### src/rtl/lfsr_pkg.sv
// Shared helpers for the Galois LFSR stream generator: the single-step function
// and the parameter-legality check used at elaboration.
package lfsr_pkg;

    localparam int unsigned LFSR_MAX_W = 32;

    // One right-shift Galois step; state and taps are zero-extended to 32 bits.
    function automatic logic [LFSR_MAX_W-1:0] lfsr_step(
        input logic [LFSR_MAX_W-1:0] state,
        input logic [LFSR_MAX_W-1:0] taps
    );
        return (state >> 1) ^ (taps & {LFSR_MAX_W{state[0]}});
    endfunction

    function automatic bit lfsr_params_ok(
        input int unsigned           width,
        input logic [LFSR_MAX_W-1:0] taps,
        input logic [LFSR_MAX_W-1:0] seed,
        input int unsigned           stride
    );
        if (width < 3 || width > LFSR_MAX_W) return 1'b0;
        if (taps[width-1] != 1'b1)           return 1'b0;
        if (seed == '0)                      return 1'b0;
        if (stride < 1 || stride > width)    return 1'b0;
        return 1'b1;
    endfunction

endpackage

### src/rtl/lfsr_stream_if.sv
// Valid/ready stream bundle of the LFSR word source, plus its control inputs.
interface lfsr_stream_if #(
    parameter int unsigned WIDTH = 8,
    parameter int unsigned CNT_W = 8
);
    logic             i_en;
    logic             i_load;
    logic [WIDTH-1:0] i_seed;
    logic             i_ready;
    logic [WIDTH-1:0] o_data;
    logic             o_valid;
    logic             o_wrap;
    logic [CNT_W-1:0] o_count;
    logic             o_lockup;

    modport master (
        input  i_en, i_load, i_seed, i_ready,
        output o_data, o_valid, o_wrap, o_count, o_lockup
    );

    modport slave (
        output i_en, i_load, i_seed, i_ready,
        input  o_data, o_valid, o_wrap, o_count, o_lockup
    );
endinterface

### src/rtl/lfsr_stride.sv
// Combinational unroll of STRIDE Galois steps, producing one word advance.
module lfsr_stride
    import lfsr_pkg::*;
#(
    parameter int unsigned      WIDTH  = 8,
    parameter logic [WIDTH-1:0] TAPS   = 8'hB8,
    parameter int unsigned      STRIDE = 1
) (
    input  logic [WIDTH-1:0] state_i,
    output logic [WIDTH-1:0] next_o
);

    logic [WIDTH-1:0] acc;

    always_comb begin
        acc = state_i;
        for (int unsigned i = 0; i < STRIDE; i++) begin
            acc = WIDTH'(lfsr_step(LFSR_MAX_W'(acc), LFSR_MAX_W'(TAPS)));
        end
    end

    assign next_o = acc;

endmodule

### src/rtl/lfsr_stream.sv
// Backpressure-aware Galois LFSR word source with seed load, stride,
// period (wrap) detection and all-zero lockup recovery.
module lfsr_stream
    import lfsr_pkg::*;
#(
    parameter int unsigned      WIDTH        = 8,
    parameter logic [WIDTH-1:0] TAPS         = 8'hB8,
    parameter int unsigned      STRIDE       = 1,
    parameter logic [WIDTH-1:0] SEED_DEFAULT = 8'd100,
    parameter int unsigned      CNT_W        = 8
) (
    input  logic          i_clk,
    input  logic          i_nreset,
    lfsr_stream_if.master s
);

    localparam bit PARAMS_OK = lfsr_params_ok(WIDTH, LFSR_MAX_W'(TAPS),
                                              LFSR_MAX_W'(SEED_DEFAULT), STRIDE);

    if (!PARAMS_OK) begin : g_bad_params
        $error("lfsr_stream: illegal WIDTH/TAPS/SEED_DEFAULT/STRIDE combination");
    end

    logic [WIDTH-1:0] r_q, r_d;
    logic [WIDTH-1:0] ref_q, ref_d;
    logic             valid_q, valid_d;
    logic             wrap_q, wrap_d;
    logic [CNT_W-1:0] count_q, count_d;
    logic             lockup_q, lockup_d;
    logic [WIDTH-1:0] stride_next_c;
    logic             advance_c;

    lfsr_stride #(
        .WIDTH  (WIDTH),
        .TAPS   (TAPS),
        .STRIDE (STRIDE)
    ) u_stride (
        .state_i (r_q),
        .next_o  (stride_next_c)
    );

    assign advance_c = s.i_en && (!valid_q || s.i_ready);

    // Priority: load > zero-state recovery > advance > drain.
    always_comb begin
        r_d      = r_q;
        ref_d    = ref_q;
        valid_d  = valid_q;
        wrap_d   = wrap_q;
        count_d  = count_q;
        lockup_d = 1'b0;
        if (s.i_load) begin
            if (s.i_seed == '0) begin
                r_d      = SEED_DEFAULT;
                lockup_d = 1'b1;
            end else begin
                r_d = s.i_seed;
            end
            ref_d   = r_d;
            valid_d = 1'b0;
            wrap_d  = 1'b0;
            count_d = '0;
        end else if (r_q == '0) begin
            r_d      = SEED_DEFAULT;
            valid_d  = 1'b0;
            lockup_d = 1'b1;
        end else if (advance_c) begin
            r_d     = stride_next_c;
            valid_d = 1'b1;
            wrap_d  = (stride_next_c == ref_q);
            count_d = wrap_q ? CNT_W'(1) : count_q + CNT_W'(1);
        end else if (valid_q && s.i_ready) begin
            valid_d = 1'b0;
        end
    end

    always_ff @(posedge i_clk or negedge i_nreset) begin
        if (!i_nreset) begin
            r_q      <= SEED_DEFAULT;
            ref_q    <= SEED_DEFAULT;
            valid_q  <= 1'b0;
            wrap_q   <= 1'b0;
            count_q  <= '0;
            lockup_q <= 1'b0;
        end else begin
            r_q      <= r_d;
            ref_q    <= ref_d;
            valid_q  <= valid_d;
            wrap_q   <= wrap_d;
            count_q  <= count_d;
            lockup_q <= lockup_d;
        end
    end

    assign s.o_data   = r_q;
    assign s.o_valid  = valid_q;
    assign s.o_wrap   = wrap_q;
    assign s.o_count  = count_q;
    assign s.o_lockup = lockup_q;

endmodule

### src/flat_wrapper.sv
// flat-port wrapper written by rule: the top's interface ports become plain ports
module lfsr_stream_flat import lfsr_pkg::*;
#(
    parameter int unsigned      WIDTH        = 8,
    parameter logic [WIDTH-1:0] TAPS         = 8'hB8,
    parameter int unsigned      STRIDE       = 1,
    parameter logic [WIDTH-1:0] SEED_DEFAULT = 8'd100,
    parameter int unsigned      CNT_W        = 8
)
  (i_clk, i_nreset, s_i_en, s_i_load, s_i_seed, s_i_ready, s_o_data, s_o_valid, s_o_wrap, s_o_count, s_o_lockup);
  lfsr_stream_if #(.WIDTH(WIDTH), .CNT_W(CNT_W)) s_i ();
  input  logic i_clk;
  input  logic i_nreset;
  input wire logic [$bits(s_i.i_en)-1:0] s_i_en;
  input wire logic [$bits(s_i.i_load)-1:0] s_i_load;
  input wire logic [$bits(s_i.i_seed)-1:0] s_i_seed;
  input wire logic [$bits(s_i.i_ready)-1:0] s_i_ready;
  output wire logic [$bits(s_i.o_data)-1:0] s_o_data;
  output wire logic [$bits(s_i.o_valid)-1:0] s_o_valid;
  output wire logic [$bits(s_i.o_wrap)-1:0] s_o_wrap;
  output wire logic [$bits(s_i.o_count)-1:0] s_o_count;
  output wire logic [$bits(s_i.o_lockup)-1:0] s_o_lockup;
  assign s_i.i_en = s_i_en;
  assign s_i.i_load = s_i_load;
  assign s_i.i_seed = s_i_seed;
  assign s_i.i_ready = s_i_ready;
  assign s_o_data = s_i.o_data;
  assign s_o_valid = s_i.o_valid;
  assign s_o_wrap = s_i.o_wrap;
  assign s_o_count = s_i.o_count;
  assign s_o_lockup = s_i.o_lockup;
  lfsr_stream #(.WIDTH(WIDTH), .TAPS(TAPS), .STRIDE(STRIDE), .SEED_DEFAULT(SEED_DEFAULT), .CNT_W(CNT_W)) u_core (.i_clk(i_clk), .i_nreset(i_nreset), .s(s_i));
endmodule
### config.mk
export PLATFORM = ihp-sg13g2
export DESIGN_NAME = lfsr_stream_flat
export DESIGN_NICKNAME = d
export VERILOG_FILES = /design/src/rtl/lfsr_pkg.sv /design/src/rtl/lfsr_stream_if.sv /design/src/rtl/lfsr_stride.sv /design/src/rtl/lfsr_stream.sv /design/src/flat_wrapper.sv
export SDC_FILE = /design/constraint.sdc
export NUM_CORES = 1
export LEC_CHECK = 0
export ABC_AREA = 0
export BUFFER_PORTS_ARGS = -buffer_cell sg13g2_buf_2
export CORE_MARGIN = 24
export CORE_UTILIZATION = 56
export DETAILED_ROUTE_END_ITERATION = 12
export GPL_TIMING_DRIVEN = 0
export PLACE_DENSITY_LB_ADDON = 0.08
export RECOVER_POWER = 25
export SLEW_MARGIN = 20
export SYNTH_ARGS = -nofsm -noshare
export SYNTH_HDL_FRONTEND = slang
export SYNTH_HIERARCHICAL = 1
export SYNTH_SLANG_ARGS = --single-unit
### constraint.sdc
create_clock -name i_clk -period 1.3 [get_ports i_clk]
set_input_delay 0.26 -clock i_clk [delete_from_list [all_inputs] [get_ports i_clk]]
set_output_delay 0.26 -clock i_clk [all_outputs]
set_load 0.05 [all_outputs]
==> Word-level counts from Yosys, hierarchy flattened <==
Index checks and enable logic that the tools add are counted.
{ "totals": {"ff_bits": 27, "input_bits": 13, "output_inout_bits": 19, "elab_cells": 38} }
{ "classes": {"addsub": 1, "n_eq_ne": 2, "muxes": 18, "bitwise": 1, "n_reduce_logical": 10} }
{ "ops": {"columns": ["operator", "count"], "rows": [
  ["8-bit 2-to-1 mux", 8],
  ["8-bit logical NOT", 2],
  ["1-bit 2-to-1 mux", 10],
  ["8-bit by 1-bit adder with 8-bit output, second input constant", 1],
  ["8-bit == test", 1],
  ["7-bit by 8-bit bitwise XOR with 8-bit output", 1],
  ["4-bit nonzero test", 1],
  ["3-bit nonzero test", 1],
  ["1-bit logical AND", 2],
  ["2-bit != test, second input constant", 1],
  ["2-bit AND reduction", 1],
  ["2-bit nonzero test", 1],
  ["1-bit logical NOT", 1],
  ["1-bit logical OR", 1]
]} }

==> Depth between registers and ports, before layout <==
Gate-level depths: netlist (run 1).
{ "logic_depth": {"depth_word": 6, "depth_mapped": 6, "ltp_nobuf": 6} }

==> Hierarchy <==
Netlist (run 1), hierarchy kept.
{ "by_module_without_submodules": {"columns": ["mod", "instances", "cells_per_inst", "area_each_um2", "seq_area_each_um2"], "rows": [
  ["lfsr_stream", 1, 180, 2835.6, 1322.7],
  ["lfsr_stride", 1, 8, 79.8, 0.0]
]} }

==> Worst setup path before layout (run 1) <==
Ideal clock, no wire load.
{ "synth_timing": {"path_kind": "register to register", "startpoint": "register u_core.r_q[0], in the netlist u_core/s.o_data[0]", "endpoint": "register u_core.wrap_q, in the netlist u_core/s.o_wrap", "setup_time_ns": 0.127, "arrival_ns": 1.023, "t_required_ns": 1.173, "slack_ns": 0.150, "path_stages_with_launch": 6, "n_path_buf": 0, "period_less_slack_ns": 1.150, "path_cell_list": "dfrbpq_1 > xor2_1 > xor2_1 > nor4_1 > nand4_1 > a21oi_1"} }
{ "synth_via": {"elab_chain_len": 5, "elab_cells_between_ends": 8, "cone_classes": "eq/ne (2); mux (3); bitwise (1); reduce/logical (2)"} }
{ "synth_lines": {"columns": ["element", "line", "rtl"], "rows": [
  ["start, declared", "lfsr_stream.sv:24", "logic [WIDTH-1:0] r_q, r_d;"],
  ["start signal, assigned", "lfsr_stream.sv:86", "r_q <= r_d;"],
  ["7-bit by 8-bit bitwise XOR with 8-bit output", "lfsr_pkg.sv:12", "return (state >> 1) ^ (taps & {LFSR_MAX_W{state[0]}});"],
  ["net u_core.stride_next_c[3]", "lfsr_stream.sv:30", "logic [WIDTH-1:0] stride_next_c;"],
  ["8-bit == test", "lfsr_stream.sv:70", "wrap_d = (stride_next_c == ref_q);"],
  ["1-bit 2-to-1 mux", "lfsr_stream.sv:67", "end else if (advance_c) begin"],
  ["1-bit 2-to-1 mux", "lfsr_stream.sv:63", "end else if (r_q == '0) begin"],
  ["1-bit 2-to-1 mux", "lfsr_stream.sv:52", "if (s.i_load) begin"],
  ["end signal, assigned", "lfsr_stream.sv:89", "wrap_q <= wrap_d;"],
  ["end, declared", "lfsr_stream.sv:27", "logic wrap_q, wrap_d;"]
]} }
The timed path passes the listed nets, and every way through them passes these cells. The select of a mux whose other input is x is not followed.
A chain may end at the register's enable or synchronous reset.

==> Worst setup path after layout (run 1) <==
{ "layout_timing": {"startpoint": "register u_core.r_q[1], in the netlist u_core/s.o_data[1]", "endpoint": "register u_core.r_q[1], in the netlist u_core/s.o_data[1]"} }
{ "layout_via": {"elab_chain_len": 3, "elab_cells_between_ends": 4, "cone_classes": "mux (2); reduce/logical (2)"} }
{ "layout_lines": {"columns": ["element", "line"], "rows": [
  ["8-bit logical NOT *", "lfsr_stream.sv:63"],
  ["8-bit 2-to-1 mux", "lfsr_stream.sv:63"],
  ["8-bit 2-to-1 mux", "lfsr_stream.sv:52"]
]} }
Every way passes the cells marked *; elsewhere a longest branch is shown, timed or not.

==> flow_summary.yaml, run 1 <==
critical_path:
  r2r-start: "u_core/s.o_data[1]"
  r2r_slack_ns: 0.09
  crit_slowest_cell: "and4_1"
  required_ns: 1.36
  worstSetupEndpointType: "flip-flop"
  r2r-end: "u_core/s.o_data[1]"
  cp-start-kind: "flip-flop"
  worst_ep_arrival_time_ns: 1.28
  crit_family: "simple AND/OR/NAND/NOR gates"
  slowest_delay_ns: 0.22
  cp_num_buf_inv: 2
  crit_type: "reg -> reg"
  critPathMaxFanout: 8
  reg2regPathDepth: 6
  worstPathCellList: "nor4_2, and4_1, buf_8, buf_2, nor3_2, a22oi_1"
placement:
  dp_hpwl_microns: 5160
  port_buffers: 30
  placedCellCount: 232
  gp_congestion: 0.514
routing:
  dr_wl_metal4_microns: 502
  drt_iter0_markers: 120
  avgRoutedWirePerCell_microns: 27.3
  drtAntennaViolNets: 0
  num_vias: 1653
  metal2_length_microns: 3420
  drc: 0
  dr_wl_metal3_microns: 2710
  wirelength_microns: 6650
  first_pass_iters: 4
  viasPerCell: 6.77
layout:
  areaGrowthSynthToFinish_pct: 18.4
  drive_gt1_share_pct: 21.3
  fin_cells: 244
  multiInputGateArea_sq_um: 1280
  nFillCells: 226
  nets: 258
  n_antenna_cell: 0
  register_area_sq_um: 1330
floorplanning:
  core_sq_um: 4900
  initial_utilization_pct: 59.5
  dieWidth_microns: 120
  die_h_microns: 120
  fp-row-count: 18
  dieArea_sq_um: 14400
  tap_cells: 0
  ios: 32
clock_tree:
  clockBufferDepth: 2
  cts.sinks: 27
  cts_tree: "done"
  cts_inserted_buffers: 5
  htree_levels: 2
  ctsHoldBuffers: 0
  path_clk_slew_ns: 0.05
  clock_latency_ns: 0.20
  cts_root_buf: "buf_4"
synth:
  syn_area_per_cell_sq_um: 15.5
  synth_cells: 188
  ys_warn_count: 5
  synth_common_cells: "27 x dfrbpq_1, 21 x inv_1, 18 x nand3_1"
  ys_top_cells_by_area: "dfrbpq_1 45%, nand3_1 5.6%, o21ai_1 4.4%"
  ys_types: 27
  yosysTopAreaCell: "dfrbpq_1"
  netlist.area_leader.share_pct: 45.4
  yosysMostFrequentCell: "dfrbpq_1"
  synth_nets: 201
  synth_seq_area_share_pct: 45.4
  yosys_most_used_dff: "dfrbpq_1"
  syn-cell-area_sq_um: 2920
  ys_ff_latch: 27
grt:
  antenna_found_initial: 0
  overflow: 0
  grt_start_max_net_pins: 9
  grt_pass1_wl_microns: 10700
  grtUsageTotal_pct: 6.71
  grt_pass1_vias: 1658
sta:
  slew_headroom_pct: 86.1
  finalCritPeriodShare_pct: 93.3
  whs_ns: 0.248
  fmax_mhz: 825
  slew_violations: 0
  setup_tns_ns: 0
  clock_skew_ns: 0.0108
  setup_viol: 0
  final.min_clock_period_ns: 1.21
  tightest_slew_ns: 0.348
  drv_fanout: 0
  hold_violations: 0
  rsz0062_at_grt: "false"
power:
  p_leak_nw: 113
  ir_worst_vdd_uv: 4400
  powerDensity_nw_per_um2: 544
worst_hold_path:
  hold_path_startpoint: "s_i_seed[1]"
  min_to: "u_core/ref_q[1]"
  worst_hold_path_type: "in -> reg"
  holdPathStages: 3
flow_run:
  drv_cap: 0
run_status:
  status: "finished clean"
[worst register-to-register path, stage by stage (launching register included)]
cell	delay [ns]
dfrbpq_2	0.20
nor4_2	0.20
and4_1	0.22
buf_8	0.08
buf_2	0.12
nor3_2	0.13
a22oi_1	0.13
[worst max-delay path by stage]
stage	from	end	slack, ns	cells past startpoint
CTS	u_core/s.o_data[4]	u_core/s.o_data[4]	0.0006	6
detailed placement	u_core/s.o_data[0]	u_core/s.o_data[4]	-0.22	8
finish	u_core/s.o_data[1]	u_core/s.o_data[1]	0.09	6
global route	u_core/s.o_data[1]	u_core/s.o_data[4]	0.007	8
global placement	u_core/s.o_data[0]	u_core/s.o_wrap	0.16	5
floorplan	u_core/s.o_data[0]	u_core/s.o_wrap	0.15	5
[layout make-up]
type	instances	area share [%]
flip-flops and latches	27	38.5
inverters	21	3.31
repair buffers	50	13.0
clock inverters	1	0.158
multi-input cells	124	37.2
plain buffers	16	5.68
clock buffers	5	2.10
[cells in the final DEF, fill, tap and decap left out, types with 8 or more instances in the layout]
cell type  synthesis  final
a22oi_1            8      8
buf_1             10     28
dfrbpq_1          27     23
buf_2              0     30
nand2_1           12     12
xor2_1             8      8
a21oi_1           10     10
inv_1             21     22
nand3_1           18     18
o21ai_1           14     14
[repair_timing]
item | 4_1_cts | 5_1_grt
setup buffers | 0 | 6
resized for setup | 5 | 6
pin swaps | 2 | 4
setup endpoints to repair | 17 | 15
[metal layers]
layer | up-vias | global-route usage, % | share of wire, %
Metal1 | 789 | - | -
Metal2 | 760 | 17.6 | 51
Metal3 | 102 | 9.59 | 41
Metal4 | 2 | 0.660 | 7.5
Metal5 | - | 0 | 0.26
[where the power goes]
group	switching (mW)	internal, mW	total (mW)
sequential	0.0340	1.19	1.22
combinational	0.205	0.127	0.333
clock	0.179	0.145	0.323
[state kept, by name (all words and copies together), names as in the netlist]
| register | cells |
|---|---|
| u_core/ref_q | 8 |
| u_core/s.o_count | 8 |
| u_core/s.o_data | 8 |
| u_core/s.o_lockup | 1 |
| u_core/s.o_valid | 1 |
| u_core/s.o_wrap | 1 |
[stage by stage]
stage	util (%)	setup WS [ns]	power, mW	area (sq um)
2_1_floorplan	-	0.150	1.44	2920
3_5_place_dp	67.1	-0.217	1.55	3290
5_1_grt	70.4	0.00740	1.94	3450
4_1_cts	69.0	0.000649	1.87	3380
3_3_place_gp	65.1	0.163	1.53	3190
6_report	70.4	0.0875	1.88	3450
[kinds of logic (layout without fill, tap and decap cells)]
group / Yosys count / in the layout / share of synthesized area [%]
AOI/OAI and AO/OA: 34 / 34 / 11.4
xor gates and xnor gates: 11 / 11 / 5.48
buffers and inverters: 37 / 93 / 10.6
DFF: 27 / 27 / 45.4
and+or+nand+nor: 79 / 79 / 27.1
Note: power is estimated with default switching activity, not from simulation.
==> inputs of run 2 (changes only) <==
Settings changed: CORE_UTILIZATION 56 to 57, CTS_BUF_LIST set to sg13g2_buf_4.
==> flow_summary.yaml, run 2 (synthesis results as in run 1) <==
grt:
  antenna_found_initial: 0
  grt_pass1_wl_microns: 10600
  grt_pass1_vias: 1591
  overflow: 0
  grtUsageTotal_pct: 6.77
  grt_start_max_net_pins: 9
worst_hold_path:
  holdPathStages: 3
  worst_hold_path_type: "in -> reg"
  hold_path_startpoint: "s_i_seed[0]"
  min_to: "u_core/ref_q[0]"
clock_tree:
  cts_root_buf: "buf_4"
  ctsHoldBuffers: 0
  cts_inserted_buffers: 5
  cts.sinks: 27
  clock_latency_ns: 0.20
  htree_levels: 2
  path_clk_slew_ns: 0.05
  cts_tree: "done"
  clockBufferDepth: 2
power:
  powerDensity_nw_per_um2: 549
  p_leak_nw: 109
  ir_worst_vdd_uv: 5220
placement:
  port_buffers: 30
  dp_hpwl_microns: 5140
  placed_cell_area_sq_um: 3290
  post-place-ws_ns: -0.132
  gp_congestion: 0.494
routing:
  wirelength_microns: 6580
  drc: 0
  dr_wl_metal3_microns: 3090
  avgRoutedWirePerCell_microns: 27.4
  dr_wl_metal4_microns: 189
  num_vias: 1496
  metal2_length_microns: 3300
  topRoutingLayerUsed: "Metal4"
  viasPerCell: 6.23
  drt_iter0_markers: 123
  drtAntennaViolNets: 0
  first_pass_iters: 4
critical_path:
  slowest_delay_ns: 0.21
  r2r-start: "u_core/s.o_data[1]"
  worstSetupEndpointType: "flip-flop"
  worstPathCellList: "nor4_2, nand4_1, buf_4, buf_2, buf_8, buf_2, nand4_1, nand3b_1"
  worst_ep_arrival_time_ns: 1.30
  cp-start-kind: "flip-flop"
  critPathMaxFanout: 8
  r2r-end: "u_core/s.o_count[7]"
  r2r_slack_ns: 0.07
  reg2regPathDepth: 8
  required_ns: 1.37
  crit_type: "reg -> reg"
  crit_slowest_cell: "dfrbpq_2"
sta:
  drv_fanout: 0
  fmax_mhz: 816
  whs_ns: 0.252
  final.min_clock_period_ns: 1.23
  slew_headroom_pct: 87.0
  clock_skew_ns: 0.00775
  setup_viol: 0
  slew_violations: 0
  rsz0062_at_grt: "false"
  hold_violations: 0
  worst_slack_ns: 0.0746
  finalCritPeriodShare_pct: 94.3
  tightest_slew_ns: 0.325
floorplanning:
  dieWidth_microns: 120
  dieArea_sq_um: 14300
  ios: 32
  tap_cells: 0
  initial_utilization_pct: 59.9
  die_h_microns: 120
  core_sq_um: 4870
  fp-row-count: 18
run_status:
  status: "finished clean"
layout:
  drive_gt1_share_pct: 22.9
  most-common-layout-cells: "32 x buf_2, 23 x buf_1, 23 x dfrbpq_1, 22 x inv_1, 18 x nand3_1"
  nets: 254
  n_antenna_cell: 0
  final_common_cell: "buf_2"
  nFillCells: 244
  areaGrowthSynthToFinish_pct: 17.4
  final_cell_area_sq_um: 3420
  final_util_pct: 70.3
flow_run:
  drv_cap: 0
## run 2: where the power goes
group          switching [mW]  internal (mW)
logic                   0.211          0.127
clock network           0.174          0.145
registers              0.0344           1.19
## run 2: through the flow
step           cells  setup TNS [ns]  power [mW]
3_5_place_dp     232          -0.769        1.55
6_report         240               0        1.88
2_1_floorplan    188               0        1.44
5_1_grt          240               0        1.96
4_1_cts          239               0        1.87
3_3_place_gp     218               0        1.53
## run 2: final cells by class
cell class | instances | area [sq um] | share of cell area [%]
flip-flops and latches | 27 | 1330 | 38.9
multi-input cells | 124 | 1300 | 38.1
repair buffers | 46 | 399 | 11.7
plain buffers | 16 | 196 | 5.73
inverters | 21 | 114 | 3.34
clock buffers | 5 | 72.6 | 2.12
clock inverters | 1 | 5.44 | 0.159
## run 2: worst max-delay path, delay by kind of cell, from the launching register on
family                 cells  cell delay [ns]
buffers and inverters      4             0.46
flip-flops                 1             0.21
AND/OR/NAND/NOR            4             0.44
## run 2: what timing repair did
action                     4_1_cts  5_1_grt
setup endpoints to repair       14       14
pin swaps                        0        4
setup buffers                    1        1
resized for setup                3        6
## run 2: worst max path at each step
stage	startpoint	end	slack (ns)	cells after the start
floorplan	u_core/s.o_data[0]	u_core/s.o_wrap	0.15	5
global placement	u_core/s.o_data[0]	u_core/s.o_wrap	0.1	5
detailed placement	u_core/s.o_data[0]	u_core/s.o_count[7]	-0.13	8
CTS	u_core/s.o_data[1]	u_core/s.o_count[7]	0.03	8
global route	u_core/s.o_data[1]	u_core/s.o_count[7]	0.0008	8
finish	u_core/s.o_data[1]	u_core/s.o_count[7]	0.07	8
## run 2: per-layer routing
layer	vias up	global-route usage, %
Metal5	-	0
Metal4	0	0.433
Metal3	39	11.1
Metal2	682	16.1
Metal1	775	-
==> inputs of run 3 (changes only) <==
Clock period 1.3 ns to 1.25 ns, I/O delays scaled along.
==> flow_summary.yaml, run 3 (synthesis results as in run 1) <==
sta:
  tightest_slew_ns: 0.256
  hold_violations: 0
  rsz0062_at_grt: "false"
  slew_headroom_pct: 89.8
  fmax_mhz: 856
  slew_violations: 0
  whs_ns: 0.241
  setup_viol: 0
  drv_fanout: 0
  final.min_clock_period_ns: 1.17
  clock_skew_ns: 0.00813
  setup_tns_ns: 0
  finalCritPeriodShare_pct: 93.5
power:
  powerDensity_nw_per_um2: 565
  p_leak_nw: 108
  ir_worst_vdd_uv: 5430
clock_tree:
  cts_tree: "done"
  path_clk_slew_ns: 0.05
  htree_levels: 2
  ctsHoldBuffers: 0
  clock_latency_ns: 0.20
  cts_inserted_buffers: 5
  clockBufferDepth: 2
  cts.sinks: 27
  cts_root_buf: "buf_4"
placement:
  dp_hpwl_microns: 5140
  port_buffers: 30
  placedCellCount: 232
  placed_cell_area_sq_um: 3290
  gp_congestion: 0.494
routing:
  drtAntennaViolNets: 0
  first_pass_iters: 4
  drt_iter0_markers: 140
  avgRoutedWirePerCell_microns: 27.4
  metal2_length_microns: 3310
  dr_wl_metal3_microns: 3120
  viasPerCell: 6.37
  wirelength_microns: 6650
  dr_wl_metal4_microns: 222
  drc: 0
  num_vias: 1547
layout:
  fin_cells: 243
  drive_gt1_share_pct: 22.6
  areaGrowthSynthToFinish_pct: 19.2
  final_common_cell: "buf_2"
  final_cell_area_sq_um: 3470
  final_util_pct: 71.4
  most-common-layout-cells: "29 x buf_2, 25 x buf_1, 24 x dfrbpq_1, 22 x inv_1, 18 x nand3_1"
  nets: 257
  n_antenna_cell: 0
critical_path:
  r2r-end: "u_core/s.o_data[2]"
  required_ns: 1.32
  reg2regPathDepth: 8
  worstSetupEndpointType: "flip-flop"
  r2r_slack_ns: 0.08
  worst_ep_arrival_time_ns: 1.23
  crit_start: "u_core/s.o_data[7]"
  crit_path_end: "u_core/s.o_data[2]"
  r2r-start: "u_core/s.o_data[7]"
  crit_type: "reg -> reg"
  critPathMaxFanout: 8
  cp-start-kind: "flip-flop"
floorplanning:
  ios: 32
  fp-row-count: 18
  initial_utilization_pct: 59.9
  dieWidth_microns: 120
  tap_cells: 0
  dieArea_sq_um: 14300
  core_sq_um: 4870
  die_h_microns: 120
grt:
  grt_pass1_vias: 1589
  overflow: 0
  grt_start_max_net_pins: 9
  grtUsageTotal_pct: 6.77
  antenna_found_initial: 0
  grt_pass1_wl_microns: 10600
worst_hold_path:
  worst_hold_path_type: "in -> reg"
flow_run:
  drv_cap: 0
run_status:
  status: "finished clean"
run 3: cell types whose count changed in the layout (fill, tap and decap cells not counted), sizes merged:
cell / before / now
buf: 67 / 70
run 3: through the flow:
| step | power [mW] | setup WS, ns |
|---|---|---|
| finish | 1.96 | 0.0813 |
| global route | 2.04 | 0.00551 |
| CTS | 1.95 | 0.0153 |
| detailed placement | 1.61 | -0.182 |
| global placement | 1.59 | 0.0489 |
| floorplan | 1.50 | 0.0996 |
run 3: power breakdown:
part	switching, mW	total, mW	internal, mW
combinational	0.222	0.361	0.138
clock	0.183	0.334	0.151
sequential	0.0349	1.27	1.23
run 3: worst min path at each step:
| stage | slack [ns] | from | cells past startpoint | endpoint |
|---|---|---|---|---|
| 2_1_floorplan | 0.28 | u_core/ref_q[0] | 2 | u_core/ref_q[0] |
| 3_3_place_gp | 0.29 | u_core/ref_q[7] | 2 | u_core/ref_q[7] |
| 3_5_place_dp | 0.29 | u_core/ref_q[0] | 2 | u_core/ref_q[0] |
| 4_1_cts | 0.23 | s_i_seed[0] | 3 | u_core/ref_q[0] |
| 5_1_grt | 0.24 | s_i_seed[0] | 3 | u_core/ref_q[0] |
| 6_report | 0.24 | s_i_seed[0] | 3 | u_core/ref_q[0] |
run 3: layout make-up:
type,count,area (sq um)
sequential,27,1330
inverter,21,114
clock inverter,1,5.44
clock buffer,5,72.6
buffer,16,196
fill,236,1390
multi-input combinational,124,1300
timing repair buffer,49,454
run 3: metal layers:
layer	GRT usage [%]	vias up	share of wire (%)
Metal1	-	780	-
Metal2	16.1	723	50
Metal3	11.1	44	47
Metal4	0.433	0	3.3
Metal5	0	-	0
run 3: repair_timing:
action,4_1_cts,5_1_grt
setup buffers,1,4
pin swaps,3,5
resized for setup,5,6
setup endpoints to repair,16,12
run 3: critical path, cell delays in order (launching register included):
cell	delay, ns
dfrbpq_2	0.21
nor4_2	0.16
buf_1	0.10
and4_1	0.15
buf_8	0.08
buf_4	0.11
nor3_2	0.05
buf_8	0.10
a22oi_1	0.08
